--- src/rtl/x2050_mpx_req_latch.sv ---
// Multiplexor request latch: priority-encodes routine requests, raises a break toward
// the CPU, tracks the routine run with a hang watchdog, and counts log requests.
module x2050_mpx_req_latch #(
  parameter int unsigned WDOG_MAX = 255
) (
  input  logic        i_clk,
  input  logic        i_reset,
  input  logic        i_ros_advance,
  input  logic [31:0] i_request,
  input  logic        i_resume_polling,
  input  logic        i_log,
  input  logic        i_break_ack,
  output logic        o_break_req,
  output logic [4:0]  o_routine,
  output logic        o_route_valid,
  output logic        o_multi,
  output logic        o_hang,
  output logic        o_log_pulse,
  output logic [7:0]  o_log_count,
  output logic [1:0]  o_state
);

  typedef enum logic [1:0] {
    ST_IDLE = 2'd0,
    ST_PEND = 2'd1,
    ST_RUN  = 2'd2
  } state_t;

  state_t      state_q, state_d;
  logic        break_q, break_d;
  logic [4:0]  routine_q, routine_d;
  logic        valid_q, valid_d;
  logic        multi_q, multi_d;
  logic        hang_q, hang_d;
  logic        log_pulse_q, log_pulse_d;
  logic [7:0]  log_count_q, log_count_d;
  logic [7:0]  wdog_q, wdog_d;

  logic [4:0]  req_index;
  logic        req_any;
  logic        req_multi;
  logic        wdog_expire;

  // Lowest set index wins: scan from the top so the last hit is the lowest bit.
  always_comb begin
    req_index = 5'd0;
    for (int i = 31; i >= 0; i--) begin
      if (i_request[i]) req_index = 5'(i);
    end
  end

  assign req_any     = |i_request;
  assign req_multi   = |(i_request & (i_request - 32'd1));
  assign wdog_expire = (32'(wdog_q) + 32'd1) >= WDOG_MAX;

  always_comb begin
    // NOTE: every next-state variable gets a default first so no path can infer a latch.
    state_d     = state_q;
    break_d     = break_q;
    routine_d   = routine_q;
    valid_d     = 1'b0;
    multi_d     = multi_q;
    hang_d      = hang_q;
    log_pulse_d = 1'b0;
    log_count_d = log_count_q;
    wdog_d      = wdog_q;

    if (i_ros_advance && i_log) begin
      log_pulse_d = 1'b1;
      if (log_count_q != 8'hFF) log_count_d = log_count_q + 8'd1;
    end

    case (state_q)
      ST_IDLE: begin
        wdog_d = 8'd0;
        if (i_ros_advance && req_any) begin
          routine_d = req_index;
          multi_d   = req_multi;
          valid_d   = 1'b1;
          break_d   = 1'b1;
          state_d   = ST_PEND;
        end
      end

      ST_PEND: begin
        wdog_d = 8'd0;
        // A sampled resume cancels the break even if the ack lands on the same edge.
        if (i_ros_advance && i_resume_polling) begin
          break_d = 1'b0;
          state_d = ST_IDLE;
        end else if (i_break_ack) begin
          state_d = ST_RUN;
        end
      end

      ST_RUN: begin
        if (i_ros_advance) begin
          if (i_resume_polling) begin
            break_d = 1'b0;
            wdog_d  = 8'd0;
            state_d = ST_IDLE;
          end else if (req_any) begin
            routine_d = req_index;
            multi_d   = req_multi;
            valid_d   = 1'b1;
            wdog_d    = 8'd0;
          end else if (wdog_expire) begin
            hang_d  = 1'b1;
            break_d = 1'b0;
            wdog_d  = 8'd0;
            state_d = ST_IDLE;
          end else begin
            wdog_d = wdog_q + 8'd1;
          end
        end
      end

      default: begin
        break_d = 1'b0;
        wdog_d  = 8'd0;
        state_d = ST_IDLE;
      end
    endcase
  end

  // NOTE: sequential state uses non-blocking assignments so all registers update together.
  always_ff @(posedge i_clk or negedge i_reset) begin
    if (!i_reset) begin
      state_q     <= ST_IDLE;
      break_q     <= 1'b0;
      routine_q   <= 5'd0;
      valid_q     <= 1'b0;
      multi_q     <= 1'b0;
      hang_q      <= 1'b0;
      log_pulse_q <= 1'b0;
      log_count_q <= 8'd0;
      wdog_q      <= 8'd0;
    end else begin
      state_q     <= state_d;
      break_q     <= break_d;
      routine_q   <= routine_d;
      valid_q     <= valid_d;
      multi_q     <= multi_d;
      hang_q      <= hang_d;
      log_pulse_q <= log_pulse_d;
      log_count_q <= log_count_d;
      wdog_q      <= wdog_d;
    end
  end

  assign o_break_req   = break_q;
  assign o_routine     = routine_q;
  assign o_route_valid = valid_q;
  assign o_multi       = multi_q;
  assign o_hang        = hang_q;
  assign o_log_pulse   = log_pulse_q;
  assign o_log_count   = log_count_q;
  assign o_state       = state_q;

endmodule

--- config.mk ---
export PLATFORM = ihp-sg13g2
export DESIGN_NAME = x2050_mpx_req_latch
export DESIGN_NICKNAME = d
export VERILOG_FILES = /design/src/rtl/x2050_mpx_req_latch.sv
export SDC_FILE = /design/constraint.sdc
export NUM_CORES = 1
export LEC_CHECK = 0
export ABC_AREA = 1
export BUFFER_PORTS_ARGS = -buffer_cell sg13g2_buf_2
export CAP_MARGIN = 40
export CORE_AREA = 22 22 103 122
export DETAILED_ROUTE_END_ITERATION = 12
export DIE_AREA = 0 0 125 144
export GPL_TIMING_DRIVEN = 0
export PLACE_DENSITY = 0.72
export SYNTH_ARGS = -nofsm -noshare
export SYNTH_HDL_FRONTEND = slang
export SYNTH_SLANG_ARGS = --single-unit
--- constraint.sdc ---
create_clock -name i_clk -period 2 [get_ports i_clk]
set_input_delay 0.3 -clock i_clk [delete_from_list [all_inputs] [get_ports i_clk]]
set_output_delay 0.3 -clock i_clk [all_outputs]
set_load 0.01 [all_outputs]
## Yosys cells after proc, flatten, opt, wreduce, memory -nomap -nowiden

Cells that the tools add are included.

| storage, ports and cells | value |
|---|---|
| bits in registers | 28 |
| bits of input ports | 38 |
| output and inout bits | 20 |
| word-level logic and storage cells | 108 |

| operators by class | value |
|---|---|
| $add $sub $neg | 4 |
| magnitude comparators | 1 |
| equal/unequal tests | 11 |
| multiplexer cells | 68 |
| bitwise gates (word level) | 3 |
| reduce and logical (&&, ||, !) cells | 12 |

Operators by type and width:

| cell | count |
|---|---|
| $mux W5 | 36 |
| $reduce_or A32 Y1 | 2 |
| $mux W8 | 5 |
| $and A32 B32 Y32 | 1 |
| $sub A32 B1 Y32 const B | 1 |
| $reduce_and A5 Y1 | 4 |
| $add A8 B1 Y8 const B | 2 |
| $mux W1 | 15 |
| $mux W2 | 7 |
| $ne A2 B2 Y1 const B | 5 |
| $pmux W5 S2 | 1 |
| $add A8 B1 Y9 const B | 1 |
| $ge A9 B8 Y1 const B | 1 |
| $ne A3 B3 Y1 const B | 3 |
| $ne A8 B8 Y1 const B | 1 |
| $pmux W2 S3 | 1 |
| $pmux W1 S2 | 2 |
| $logic_and A1 B1 Y1 | 3 |
| $pmux W1 S3 | 1 |
| $eq A2 B1 Y1 const B | 1 |
| $eq A2 B2 Y1 const B | 1 |
| $logic_not A2 Y1 | 1 |
| $not A1 Y1 | 2 |
| $reduce_and A2 Y1 | 1 |
| $reduce_bool A2 Y1 | 1 |

## Longest topological paths before layout

Gate-level depths: netlist of the first run.

| logic depth | value |
|---|---|
| word-level depth | 36 |
| depth in mapped cells | 33 |

## Least setup slack after synthesis of the first run

No wires, ideal clock.

| path | value |
|---|---|
| kind | in2reg |
| start | in i_request[30] |
| end | reg routine_q[0] (netlist: o_routine[0]) |
| setup time | 0.116 ns |
| arrival | 1.425 ns |
| setup slack | 0.459 ns |
| cell stages on the path | 33 |
| path through | inv_4 > nand2_2 > nand2_2 > nand2_2 > nand2_2 > nand2_2 > nand2_2 > nand2_2 > nand2_2 > nand2_2 > nand2_2 > nand2_2 > nand2_2 > nand2_2 > nand2_2 > nand2_2 > nand2_2 > nand2_2 > nand2_2 > nand2_2 > nand2_2 > nand2_2 > nand2_2 > nand2_2 > nand2_2 > nand2_2 > nand2_2 > nand2_2 > nand2_2 > nand2_2 > nand2_2 > nand2_2 > nand2_2 |

| between the ends | value |
|---|---|
| cells in the longest elaborated chain, start to end | 35 |
| elaborated cells between the ends (all ways) | 41 |
| those cells by class | eq/ne: 2; mux: 36; reduce/logical: 3 |

Ends and longest elaborated chain:

| what | RTL line | source |
|---|---|---|
| from (decl) | 9 | `input logic [31:0] i_request,` |
| $mux W5 (31 in series) | 48 | `if (i_request[i]) req_index = 5'(i);` |
| $mux W5 | 102 | `end else if (req_any) begin` |
| $mux W5 | 98 | `if (i_resume_polling) begin` |
| $mux W5 | 97 | `if (i_ros_advance) begin` |
| $pmux W5 S2 | 73 | `case (state_q)` |
| to (signal assigned) | 141 | `routine_q <= routine_d;` |
| to (decl) | 31 | `logic [4:0] routine_q, routine_d;` |

Several ways; a longest one is shown, not always the timed one. The select of a mux whose other input is x is not followed.
A chain may end at the register's enable or synchronous reset.

## Final worst setup path of the first run

| path | value |
|---|---|
| start | in i_request[0] |
| end | reg multi_q (netlist: o_multi) |

| between the ends | value |
|---|---|
| cells in the longest elaborated chain, start to end | 7 |
| elaborated cells between the ends (all ways) | 13 |
| those cells by class | add/sub: 1; eq/ne: 2; mux: 5; bitwise: 1; reduce/logical: 4 |

Ends and longest elaborated chain:

| what | RTL line | source |
|---|---|---|
| $sub A32 B1 Y32 | 53 | `assign req_multi = \|(i_request & (i_request - 32'd1));` |
| $and A32 B32 Y32 | 53 |  |
| $reduce_or A32 Y1 | 53 |  |
| $mux W1 | 102 |  |
| $mux W1 | 98 |  |
| $mux W1 | 97 |  |
| $pmux W1 S2 | 73 |  |
| to (signal assigned) | 143 | `multi_q <= multi_d;` |
| to (decl) | 33 | `logic multi_q, multi_d;` |

Several ways; a longest one is shown, not always the timed one. The select of a mux whose other input is x is not followed.

==> out/metrics.cfg, run 1 <==
[run_status]
status = completed

[timing]
skew_ns = 0.00493
fmax_ghz = 0.626
fanout_violations = 0
tightest_slew_ns = 0.296
final-setup-viol-count = 0
hold_violations = 0
setup_tns_ns = 0
max_slew_margin_pct = 88.2
maxSlewViolCount = 0
fin_crit_sh_pct = 79.9
whs_ns = 0.252
rsz0062_at_grt = false
min_period_ns = 1.60
fin_ws_ns = 0.402

[finish]
drive_gt1_share_pct = 34.4
final_area_sq_um = 4270
fin_nets = 386
utilization_pct = 53.9
antenna_cells = 0
finalNonFillerCells = 346
area_growth_pct = 17.2

[synthesis]
ys_seq_elements = 28
syn_area_sq_um = 3650
yosys_warnings = 1
synthCells = 279
syn_nets = 317
synth_area_per_cell_sq_um = 13.1
seq_area_frac_synth_pct = 37.6
yosys.cell_types.count = 27

[drt]
drt-initial-drc-count = 76
wirelength_mm = 6.63
drc = 0
firstDrtPassIters = 4
avgViaCountPerCell = 5.14
antenna_left = 0
wl_per_cell_um = 19.2
routed-via-count = 1778

[cts]
hold_buffers = 0
postCtsSetupBuffers = 0
clk_pin_slew_ns = 0.05
cts_inserted_buffers = 5
cts.sinks = 28
htreeDepth = 2
cts_tree = built
cts.path.max_buffers = 2
cts_root_buf = buf_4
clk_latency_ns = 0.20
cts-resized-gates = 0

[placement]
placed_area_sq_um = 4200
hpwlAfterDp_mm = 5.77
dp_cells = 341
post-place-ws_ns = 0.191
gp_congestion = 0.525
io_buffers = 57

[setup_path]
slowest_delay_ns = 0.16
worst_path_dominant_cell_family = simple AND/OR/NAND/NOR gates
critPathKind = input port to flip-flop
rr_startpoint = o_log_count[3]$_DFFE_PN0P_
regToRegEndpoint = o_log_count[5]$_DFFE_PN0P_
r2r_slack_ns = 0.65
reg2reg_depth = 9
cp_slowest_cell = buf_1
crit_buf_inv = 4
end_kind = flip-flop
startpoint = i_request[0]
required_ns = 2.07
cp_max_fo = 8
cp-start-kind = input port
cp_num_cells = 14
cp.arrival_ns = 1.67
cp_cell_sequence = buf_2, nor2_2, nor2b_2, nand2_1, inv_1, nand2_2, nor2_2, nand2_1, a21oi_1, nor3_2, inv_4, buf_1, nor4_1, a21oi_1
crit_end = o_multi$_DFFE_PN0P_

[grt]
grt_overflow = 0
grt_first_pass_wirelength_mm = 10.3
grt_max_degree = 9
antenna_found_initial = 0
groute.usage.overall_pct = 5.00
grt_pass1_vias = 1798

[floorplan]
die_area_sq_um = 18000
start_util_pct = 46.0
die_w_um = 125
tap_cells = 0
fp.coreArea_sq_um = 7930
ios = 58
row_count = 26
die_y_um = 144

[min_path]
hold_path.class = input port to flip-flop

[pwr]
power_density_nw_per_um2 = 374
p_leak_nw = 244
ir_worst_vdd_mv = 2.43
total_power_mw = 1.60

[flow_run]
maxCapViolCount = 0

-- registers in the layout, indices dropped and copies added, names as in the netlist --
signal and flops:
o_break_req 1, o_hang 1, o_log_count 8, o_log_pulse 1
o_multi 1, o_route_valid 1, o_routine 5, o_state 2
wdog_q 8
-- metal layers --
layer	global-route usage (%)	wire length, um	up-vias
Metal4	0	35	0
Metal2	13.1	3830	723
Metal1	-	-	1043
Metal5	0	0	-
Metal3	7.49	2760	12
-- worst register-to-register path, delay by kind of cell (launching register included) --
family / cells / stage delay [ns]
compound gates: 1 / 0.19
xor+xnor: 1 / 0.09
simple gates: 7 / 0.71
flops: 1 / 0.22
-- cells in the mapped netlist (all sizes together) --
| library cell | count | area share (%) |
|---|---|---|
| dfrbpq | 28 | 38 |
| nor3 | 12 | 3.2 |
| a221oi | 1 | 0.40 |
| nor2b | 11 | 2.8 |
| nor2 | 32 | 7.0 |
| xor2 | 2 | 0.80 |
| nand2 | 69 | 17 |
| o21ai | 20 | 5.0 |
| nand2b | 3 | 0.75 |
| a21oi | 17 | 4.2 |
| nand3 | 7 | 1.7 |
| nand4 | 3 | 0.90 |
| a21o | 5 | 1.7 |
| xnor2 | 6 | 2.4 |
| nor4 | 4 | 1.2 |
| and3 | 1 | 0.35 |
| a22oi | 2 | 0.59 |
| and2 | 4 | 1.0 |
| nand3b | 1 | 0.35 |
| inv | 51 | 11 |
-- how the worst min path moves through the flow --
stage	startpoint	endpoint	slack (ns)	depth (start not counted)
after floorplan	wdog_q[4]$_DFFE_PN0P_	wdog_q[4]$_DFFE_PN0P_	0.27	2
after global placement	o_hang$_DFFE_PN0P_	o_hang$_DFFE_PN0P_	0.27	1
after detailed placement	o_hang$_DFFE_PN0P_	o_hang$_DFFE_PN0P_	0.28	1
after CTS	i_break_ack	o_state[0]$_DFFE_PN0P_	0.25	2
after global routing	i_break_ack	o_state[0]$_DFFE_PN0P_	0.26	2
final	i_break_ack	o_state[0]$_DFFE_PN0P_	0.25	2
-- cell families after synthesis --
| kind of cell | synth area share (%) |
|---|---|
| and+or+nand+nor | 36.3 |
| buffers and inverters | 11.0 |
| AOI/OAI and AO/OA | 11.9 |
| DFF | 37.6 |
| xor gates and xnor gates | 3.18 |
-- where the power goes --
group / switching (mW) / internal (mW)
registers: 0.0575 / 0.923
logic: 0.234 / 0.184
clock network: 0.107 / 0.0924
total: 0.398 / 1.20
-- cell usage in the layout, fill, tap and decap left out, types with 3 or more instances in the layout --
master / count
a21o_1: 5
a21oi_1: 17
and2_1: 4
buf_1: 5
buf_2: 57
buf_4: 5
dfrbpq_1: 28
inv_1: 35
inv_4: 8
inv_8: 6
nand2_1: 36
nand2_2: 33
nand2b_1: 3
nand3_1: 7
nand4_1: 3
nor2_1: 26
nor2_2: 6
nor2b_1: 10
nor3_1: 11
nor4_1: 4
o21ai_1: 20
xnor2_1: 6
-- area by class of cell --
cell class	count	area, sq um
clock buffer	5	72.6
fill	492	3650
sequential	28	1370
inverter	51	401
multi-input combinational	200	1870
timing repair buffer	62	553
No activity file was read; power rests on OpenSTA's default activity.
==> run 2, diff against run 1 <==
--- a/config.mk
+++ b/config.mk
@@ -5,12 +5,12 @@
 export SDC_FILE = /design/constraint.sdc
 export NUM_CORES = 1
 export LEC_CHECK = 0
-export ABC_AREA = 1
+export ABC_AREA = 0
 export BUFFER_PORTS_ARGS = -buffer_cell sg13g2_buf_2
 export CAP_MARGIN = 40
-export CORE_AREA = 22 22 103 122
+export CORE_AREA = 22 22 102 120
 export DETAILED_ROUTE_END_ITERATION = 12
-export DIE_AREA = 0 0 125 144
+export DIE_AREA = 0 0 124 142
 export GPL_TIMING_DRIVEN = 0
 export PLACE_DENSITY = 0.72
 export SYNTH_ARGS = -nofsm -noshare
==> constraint.sdc (replaced) <==
create_clock -name i_clk -period 1.63 [get_ports i_clk]
set_input_delay 0.2445 -clock i_clk [delete_from_list [all_inputs] [get_ports i_clk]]
set_output_delay 0.2445 -clock i_clk [all_outputs]
set_load 0.01 [all_outputs]
==> run 2 against run 1 <==
Effect of this change: non-clock buffer count increased by 8; worst setup slack got worse by 0.30 ns; sequential power increased by 23%; count of clock-buffer cells in the layout unchanged; area after synthesis decreased by 3.4%; first-iteration DRC count increased by 50%; power increased by 19%; die area decreased by 2.2%; clock power increased by 22%.
==> out/metrics.cfg, run 2 <==
[run_status]
status = completed

[drt]
drt-initial-drc-count = 114
firstDrtPassIters = 4
dr_wl_metal3_mm = 3.16
dr_wl_metal4_um = 323
antenna_left = 0
wirelength_mm = 7.55
drc = 0
drt-metal2-wl_mm = 4.06
wl_per_cell_um = 23.7
avgViaCountPerCell = 6.24
routed-via-count = 1989

[finish]
drive_gt1_share_pct = 23.8
fin_nets = 359
finalNonFillerCells = 319
final_common_cell = buf_2
area_growth_pct = 19.0
layout_common_cells = buf_2, nor2_1, dfrbpq_1
final_area_sq_um = 4190
utilization_pct = 55.7
fillers = 454
antenna_cells = 0

[floorplan]
ios = 58
die_y_um = 142
die_area_sq_um = 17600
fp.coreArea_sq_um = 7530
tap_cells = 0
row_count = 25
die_w_um = 124
start_util_pct = 46.8

[setup_path]
end_kind = flip-flop
critPathKind = input port to flip-flop
cp-start-kind = input port
cp.arrival_ns = 1.60
required_ns = 1.71
cp_cell_sequence = buf_2, nor4_2, and4_1, buf_8, buf_2, a22oi_1, nor4_2, nand4_1, nor4_2, a21oi_1
cp_common_cell = nor4_2
cp_slowest_cell = and4_1
cp_max_fo = 8
slowest_delay_ns = 0.24

[placement]
dp_cells = 312
placed_area_sq_um = 4080
io_buffers = 56
gp_congestion = 0.535
hpwlAfterDp_mm = 6.29
post-place-ws_ns = -0.254

[cts]
cts_inserted_buffers = 5
clk_pin_slew_ns = 0.05
htreeDepth = 2
cts_root_buf = buf_4
cts.path.max_buffers = 2
hold_buffers = 0
clk_latency_ns = 0.19
cts_tree = built
cts.sinks = 28

[synthesis]
synth_top_area_share_pct = 39.0
synthFlopType = dfrbpq_1
synth_mux_area_share_pct = 1.03
post_synth_and_or_nand_nor_area_fraction_pct = 34.0
synth_area_per_cell_sq_um = 14.1
ys_seq_elements = 28
syn_area_sq_um = 3520
synthXorXnorAreaFrac_pct = 5.77
yosys-top-cells-count = nor2_1, dfrbpq_1, o21ai_1
yosys-top-cells-area = dfrbpq_1, nor2_1, o21ai_1
yosys.cell_types.count = 32
synth_comb_area_leader = simple AND/OR/NAND/NOR gates
yosysTopAreaCell = dfrbpq_1
yosysMostFrequentCell = nor2_1
seq_area_frac_synth_pct = 39.0
synth-compound-area-share_pct = 15.4
syn_nets = 287
yosys_warnings = 1
synthCells = 249

[pwr]
total_power_mw = 1.90
p_clk_share_pct = 12.9
p_int_mw = 1.46
switching_share_pct = 23.3
p_sw_uw = 442
pwr-share-seq_pct = 64.0
power_frac_comb_pct = 23.1
p_leak_nw = 222
power_density_nw_per_um2 = 453
ir_worst_vdd_mv = 1.96

[timing]
max_slew_margin_pct = 89.8
fanout_violations = 0
tightest_slew_ns = 0.255
skew_ns = 0.00578
setup_tns_ns = 0
rsz0062_at_grt = false
fin_crit_sh_pct = 93.8
maxSlewViolCount = 0
hold_violations = 0
fin_ws_ns = 0.101
fmax_ghz = 0.654
min_period_ns = 1.53
whs_ns = 0.233
final-setup-viol-count = 0

[grt]
antenna_found_initial = 0
grt_max_degree = 9
grt_overflow = 0
grt_first_pass_wirelength_mm = 11.9
grt_pass1_vias = 1937
groute.usage.overall_pct = 5.91

[min_path]
hold_path.class = input port to flip-flop

[flow_run]
maxCapViolCount = 0

run 2: cell types whose count changed in the layout (fill, tap and decap cells not counted), sizes merged, moves of 8 or more:
cell and delta:
buf +8, inv -32, nand2 -49, nand4 +10, nor4 +8
run 2: kinds of logic after synthesis:
group,Yosys count
buf+inv,24
xor+xnor,14
flops,28
mux,2
compound gates,56
simple gates,125
run 2: what timing repair did:
action	4_1_cts	5_1_grt
setup buffers	2	0
pin swaps	2	0
resized for setup	0	3
setup endpoints to repair	1	1
run 2: path summary, 6_finish.rpt:
path	from	end	slack, ns	cells after the start
max	i_request[13]	o_multi$_DFFE_PN0P_	0.10	10
min	i_break_ack	o_state[1]$_DFFE_PN0P_	0.23	3
max reg2reg	o_state[0]$_DFFE_PN0P_	o_multi$_DFFE_PN0P_	0.36	7
min reg2reg	o_hang$_DFFE_PN0P_	o_hang$_DFFE_PN0P_	0.28	1
max in group asynchronous	i_reset	o_routine[1]$_DFFE_PN0P_	0.85	3
min in group asynchronous	i_reset	wdog_q[7]$_DFFE_PN0P_	0.41	2
run 2: per-layer routing:
| layer | vias up | share of wire, % | GRT usage (%) |
|---|---|---|---|
| Metal1 | 1048 | - | - |
| Metal2 | 880 | 54 | 15.8 |
| Metal3 | 61 | 42 | 8.77 |
| Metal4 | 0 | 4.3 | 0 |
| Metal5 | - | 0 | 0 |
run 2: worst max-delay path: cells and delay by family:
kind / cells / cell delay [ns]
AOI/OAI and AO/OA: 2 / 0.19
buffers and inverters: 3 / 0.30
and+or+nand+nor: 5 / 0.87
run 2: area by class of cell:
| type | count | area [sq um] | share of cell area (%) |
|---|---|---|---|
| Clock buffer | 5 | 72.6 | 1.73 |
| Multi-Input combinational cell | 197 | 2000 | 47.7 |
| Timing Repair Buffer | 65 | 575 | 13.7 |
| Buffer | 5 | 67.1 | 1.60 |
| Sequential cell | 28 | 1370 | 32.7 |
| Inverter | 19 | 103 | 2.47 |
run 2: power groups by stage:
stage | combinational, mW | clock [mW] | sequential, mW
floorplan | 0.197 | 0 | 1.24
global placement | 0.433 | 0 | 1.22
detailed placement | 0.447 | 0 | 1.23
CTS | 0.450 | 0.254 | 1.22
global route | 0.491 | 0.276 | 1.23
finish | 0.439 | 0.245 | 1.21
==> run 3, diff against run 2 <==
--- a/config.mk
+++ b/config.mk
@@ -6,13 +6,12 @@
 export NUM_CORES = 1
 export LEC_CHECK = 0
 export ABC_AREA = 0
-export BUFFER_PORTS_ARGS = -buffer_cell sg13g2_buf_2
 export CAP_MARGIN = 40
 export CORE_AREA = 22 22 102 120
 export DETAILED_ROUTE_END_ITERATION = 12
 export DIE_AREA = 0 0 124 142
+export DONT_BUFFER_PORTS = 1
 export GPL_TIMING_DRIVEN = 0
-export PLACE_DENSITY = 0.72
 export SYNTH_ARGS = -nofsm -noshare
 export SYNTH_HDL_FRONTEND = slang
 export SYNTH_SLANG_ARGS = --single-unit
==> run 3 against run 2 <==
Effect of this change: cell area fell by 13%; global-route usage fell by 0.38 points; register-to-register slack got worse by 0.10 ns; final cell count fell by 18%; hold slack got worse by 0.090 ns; critical endpoint unchanged; largest cell class unchanged; highest routed layer unchanged.
==> out/metrics.cfg, run 3 (synthesis gave the netlist of run 2 again) <==
[pwr]
p_leak_nw = 258
p_int_mw = 1.36
power_frac_comb_pct = 13.7
switching_share_pct = 22.0
total_power_mw = 1.75
pwr-share-seq_pct = 72.4
power_density_nw_per_um2 = 478
p_sw_uw = 386
p_clk_share_pct = 14.0
ir_worst_vdd_mv = 2.12

[cts]
cts.sinks = 28
cts.path.max_buffers = 2
cts_tree = built
htreeDepth = 2
clk_latency_ns = 0.20
cts_inserted_buffers = 5
cts_root_buf = buf_4
clk_pin_slew_ns = 0.05

[grt]
groute.usage.overall_pct = 5.52
grt_overflow = 0
grt_first_pass_wirelength_mm = 10.9
grt_max_degree = 29
grt_pass1_vias = 1728
antenna_found_initial = 0

[drt]
avgViaCountPerCell = 6.82
wirelength_mm = 7.19
drc = 0
firstDrtPassIters = 4
wl_per_cell_um = 27.5
routed-via-count = 1786
antenna_left = 0
drt-initial-drc-count = 141

[setup_path]
end_kind = flip-flop
reg2reg_depth = 7
rr_startpoint = o_state[0]$_DFFE_PN0P_
cp.arrival_ns = 1.55
critPathKind = input port to flip-flop
startpoint = i_request[5]
required_ns = 1.71
r2r_slack_ns = 0.26
regToRegEndpoint = o_multi$_DFFE_PN0P_
cp_max_fo = 8
crit_end = o_multi$_DFFE_PN0P_
cp-start-kind = input port

[min_path]
hold_path.class = input port to asynchronous set/reset pin

[floorplan]
ios = 58
start_util_pct = 46.8
fp.coreArea_sq_um = 7530
tap_cells = 0
die_area_sq_um = 17600
die_y_um = 142
die_w_um = 124
row_count = 25

[timing]
whs_ns = 0.143
tightest_slew_ns = 0.283
skew_ns = 0.00879
fanout_violations = 0
max_slew_margin_pct = 88.7
rsz0062_at_grt = false
fmax_ghz = 0.679
setup_tns_ns = 0
fin_ws_ns = 0.158
min_period_ns = 1.47
hold_violations = 0
final-setup-viol-count = 0
fin_crit_sh_pct = 90.3
maxSlewViolCount = 0

[placement]
io_buffers = 0
hpwlAfterDp_mm = 5.88
post-place-ws_ns = -0.110
placed_area_sq_um = 3540
gp_congestion = 0.545

[finish]
area_growth_pct = 4.02
final_area_sq_um = 3660
drive_gt1_share_pct = 6.87
fin_nets = 302
fillers = 433
antenna_cells = 0
layout_common_cells = nor2_1, dfrbpq_1, o21ai_1
final_common_cell = nor2_1

[run_status]
status = completed

[flow_run]
maxCapViolCount = 0

-- run 3: changes by cell type in the layout (fill, tap and decap cells not counted), sizes merged --
cell | previous run | this run
buf | 75 | 18
-- run 3: worst min path at each step --
| stage | from | end | slack, ns |
|---|---|---|---|
| detailed placement | o_hang$_DFFE_PN0P_ | o_hang$_DFFE_PN0P_ | 0.32 |
| floorplan | o_routine[4]$_DFFE_PN0P_ | o_routine[4]$_DFFE_PN0P_ | 0.29 |
| global placement | o_hang$_DFFE_PN0P_ | o_hang$_DFFE_PN0P_ | 0.31 |
| CTS | i_reset | o_state[0]$_DFFE_PN0P_ | 0.15 |
| global route | i_reset | o_state[0]$_DFFE_PN0P_ | 0.14 |
| finish | i_reset | o_state[0]$_DFFE_PN0P_ | 0.14 |
-- run 3: power by group through the flow --
| stage | Combinational (mW) | Sequential [mW] | Clock, mW |
|---|---|---|---|
| after floorplan | 0.197 | 1.24 | 0 |
| after global placement | 0.225 | 1.29 | 0 |
| after detailed placement | 0.237 | 1.29 | 0 |
| after CTS | 0.239 | 1.28 | 0.255 |
| after global routing | 0.266 | 1.29 | 0.276 |
| final | 0.239 | 1.27 | 0.244 |
-- run 3: final cells by class --
class	instances	area (sq um)	area share [%]
Buffer	5	67.1	1.83
Multi-Input combinational cell	197	1990	54.3
Timing Repair Buffer	8	58.1	1.58
Sequential cell	28	1370	37.4
Inverter	19	103	2.82
Clock buffer	5	72.6	1.98
-- run 3: what timing repair did --
action	4_1_cts	5_1_grt
setup buffers	0	5
hold buffers	0	0
setup endpoints to repair	0	1
gates resized for setup	0	1
-- run 3: critical path, stage by stage --
cell and delay [ns]:
nor4_2 0.22, and4_1 0.25, buf_8 0.10, buf_1 0.17
nand2_2 0.11, nor3_1 0.12, xnor2_1 0.09, nor4_1 0.16
a21oi_1 0.10
-- run 3: metal layers --
metal / up-vias / routed length (um) / global-route usage, %
Metal5: - / 0 / 0
Metal4: 0 / 205 / 0
Metal3: 46 / 2950 / 8.01
Metal2: 812 / 4030 / 15.1
Metal1: 928 / - / -
-- run 3: stage by stage --
step / util (%) / std cells
CTS: 48.0 / 257
floorplan: - / 249
global placement: 46.8 / 249
detailed placement: 47.1 / 252
finish: 48.7 / 262
global route: 48.7 / 262
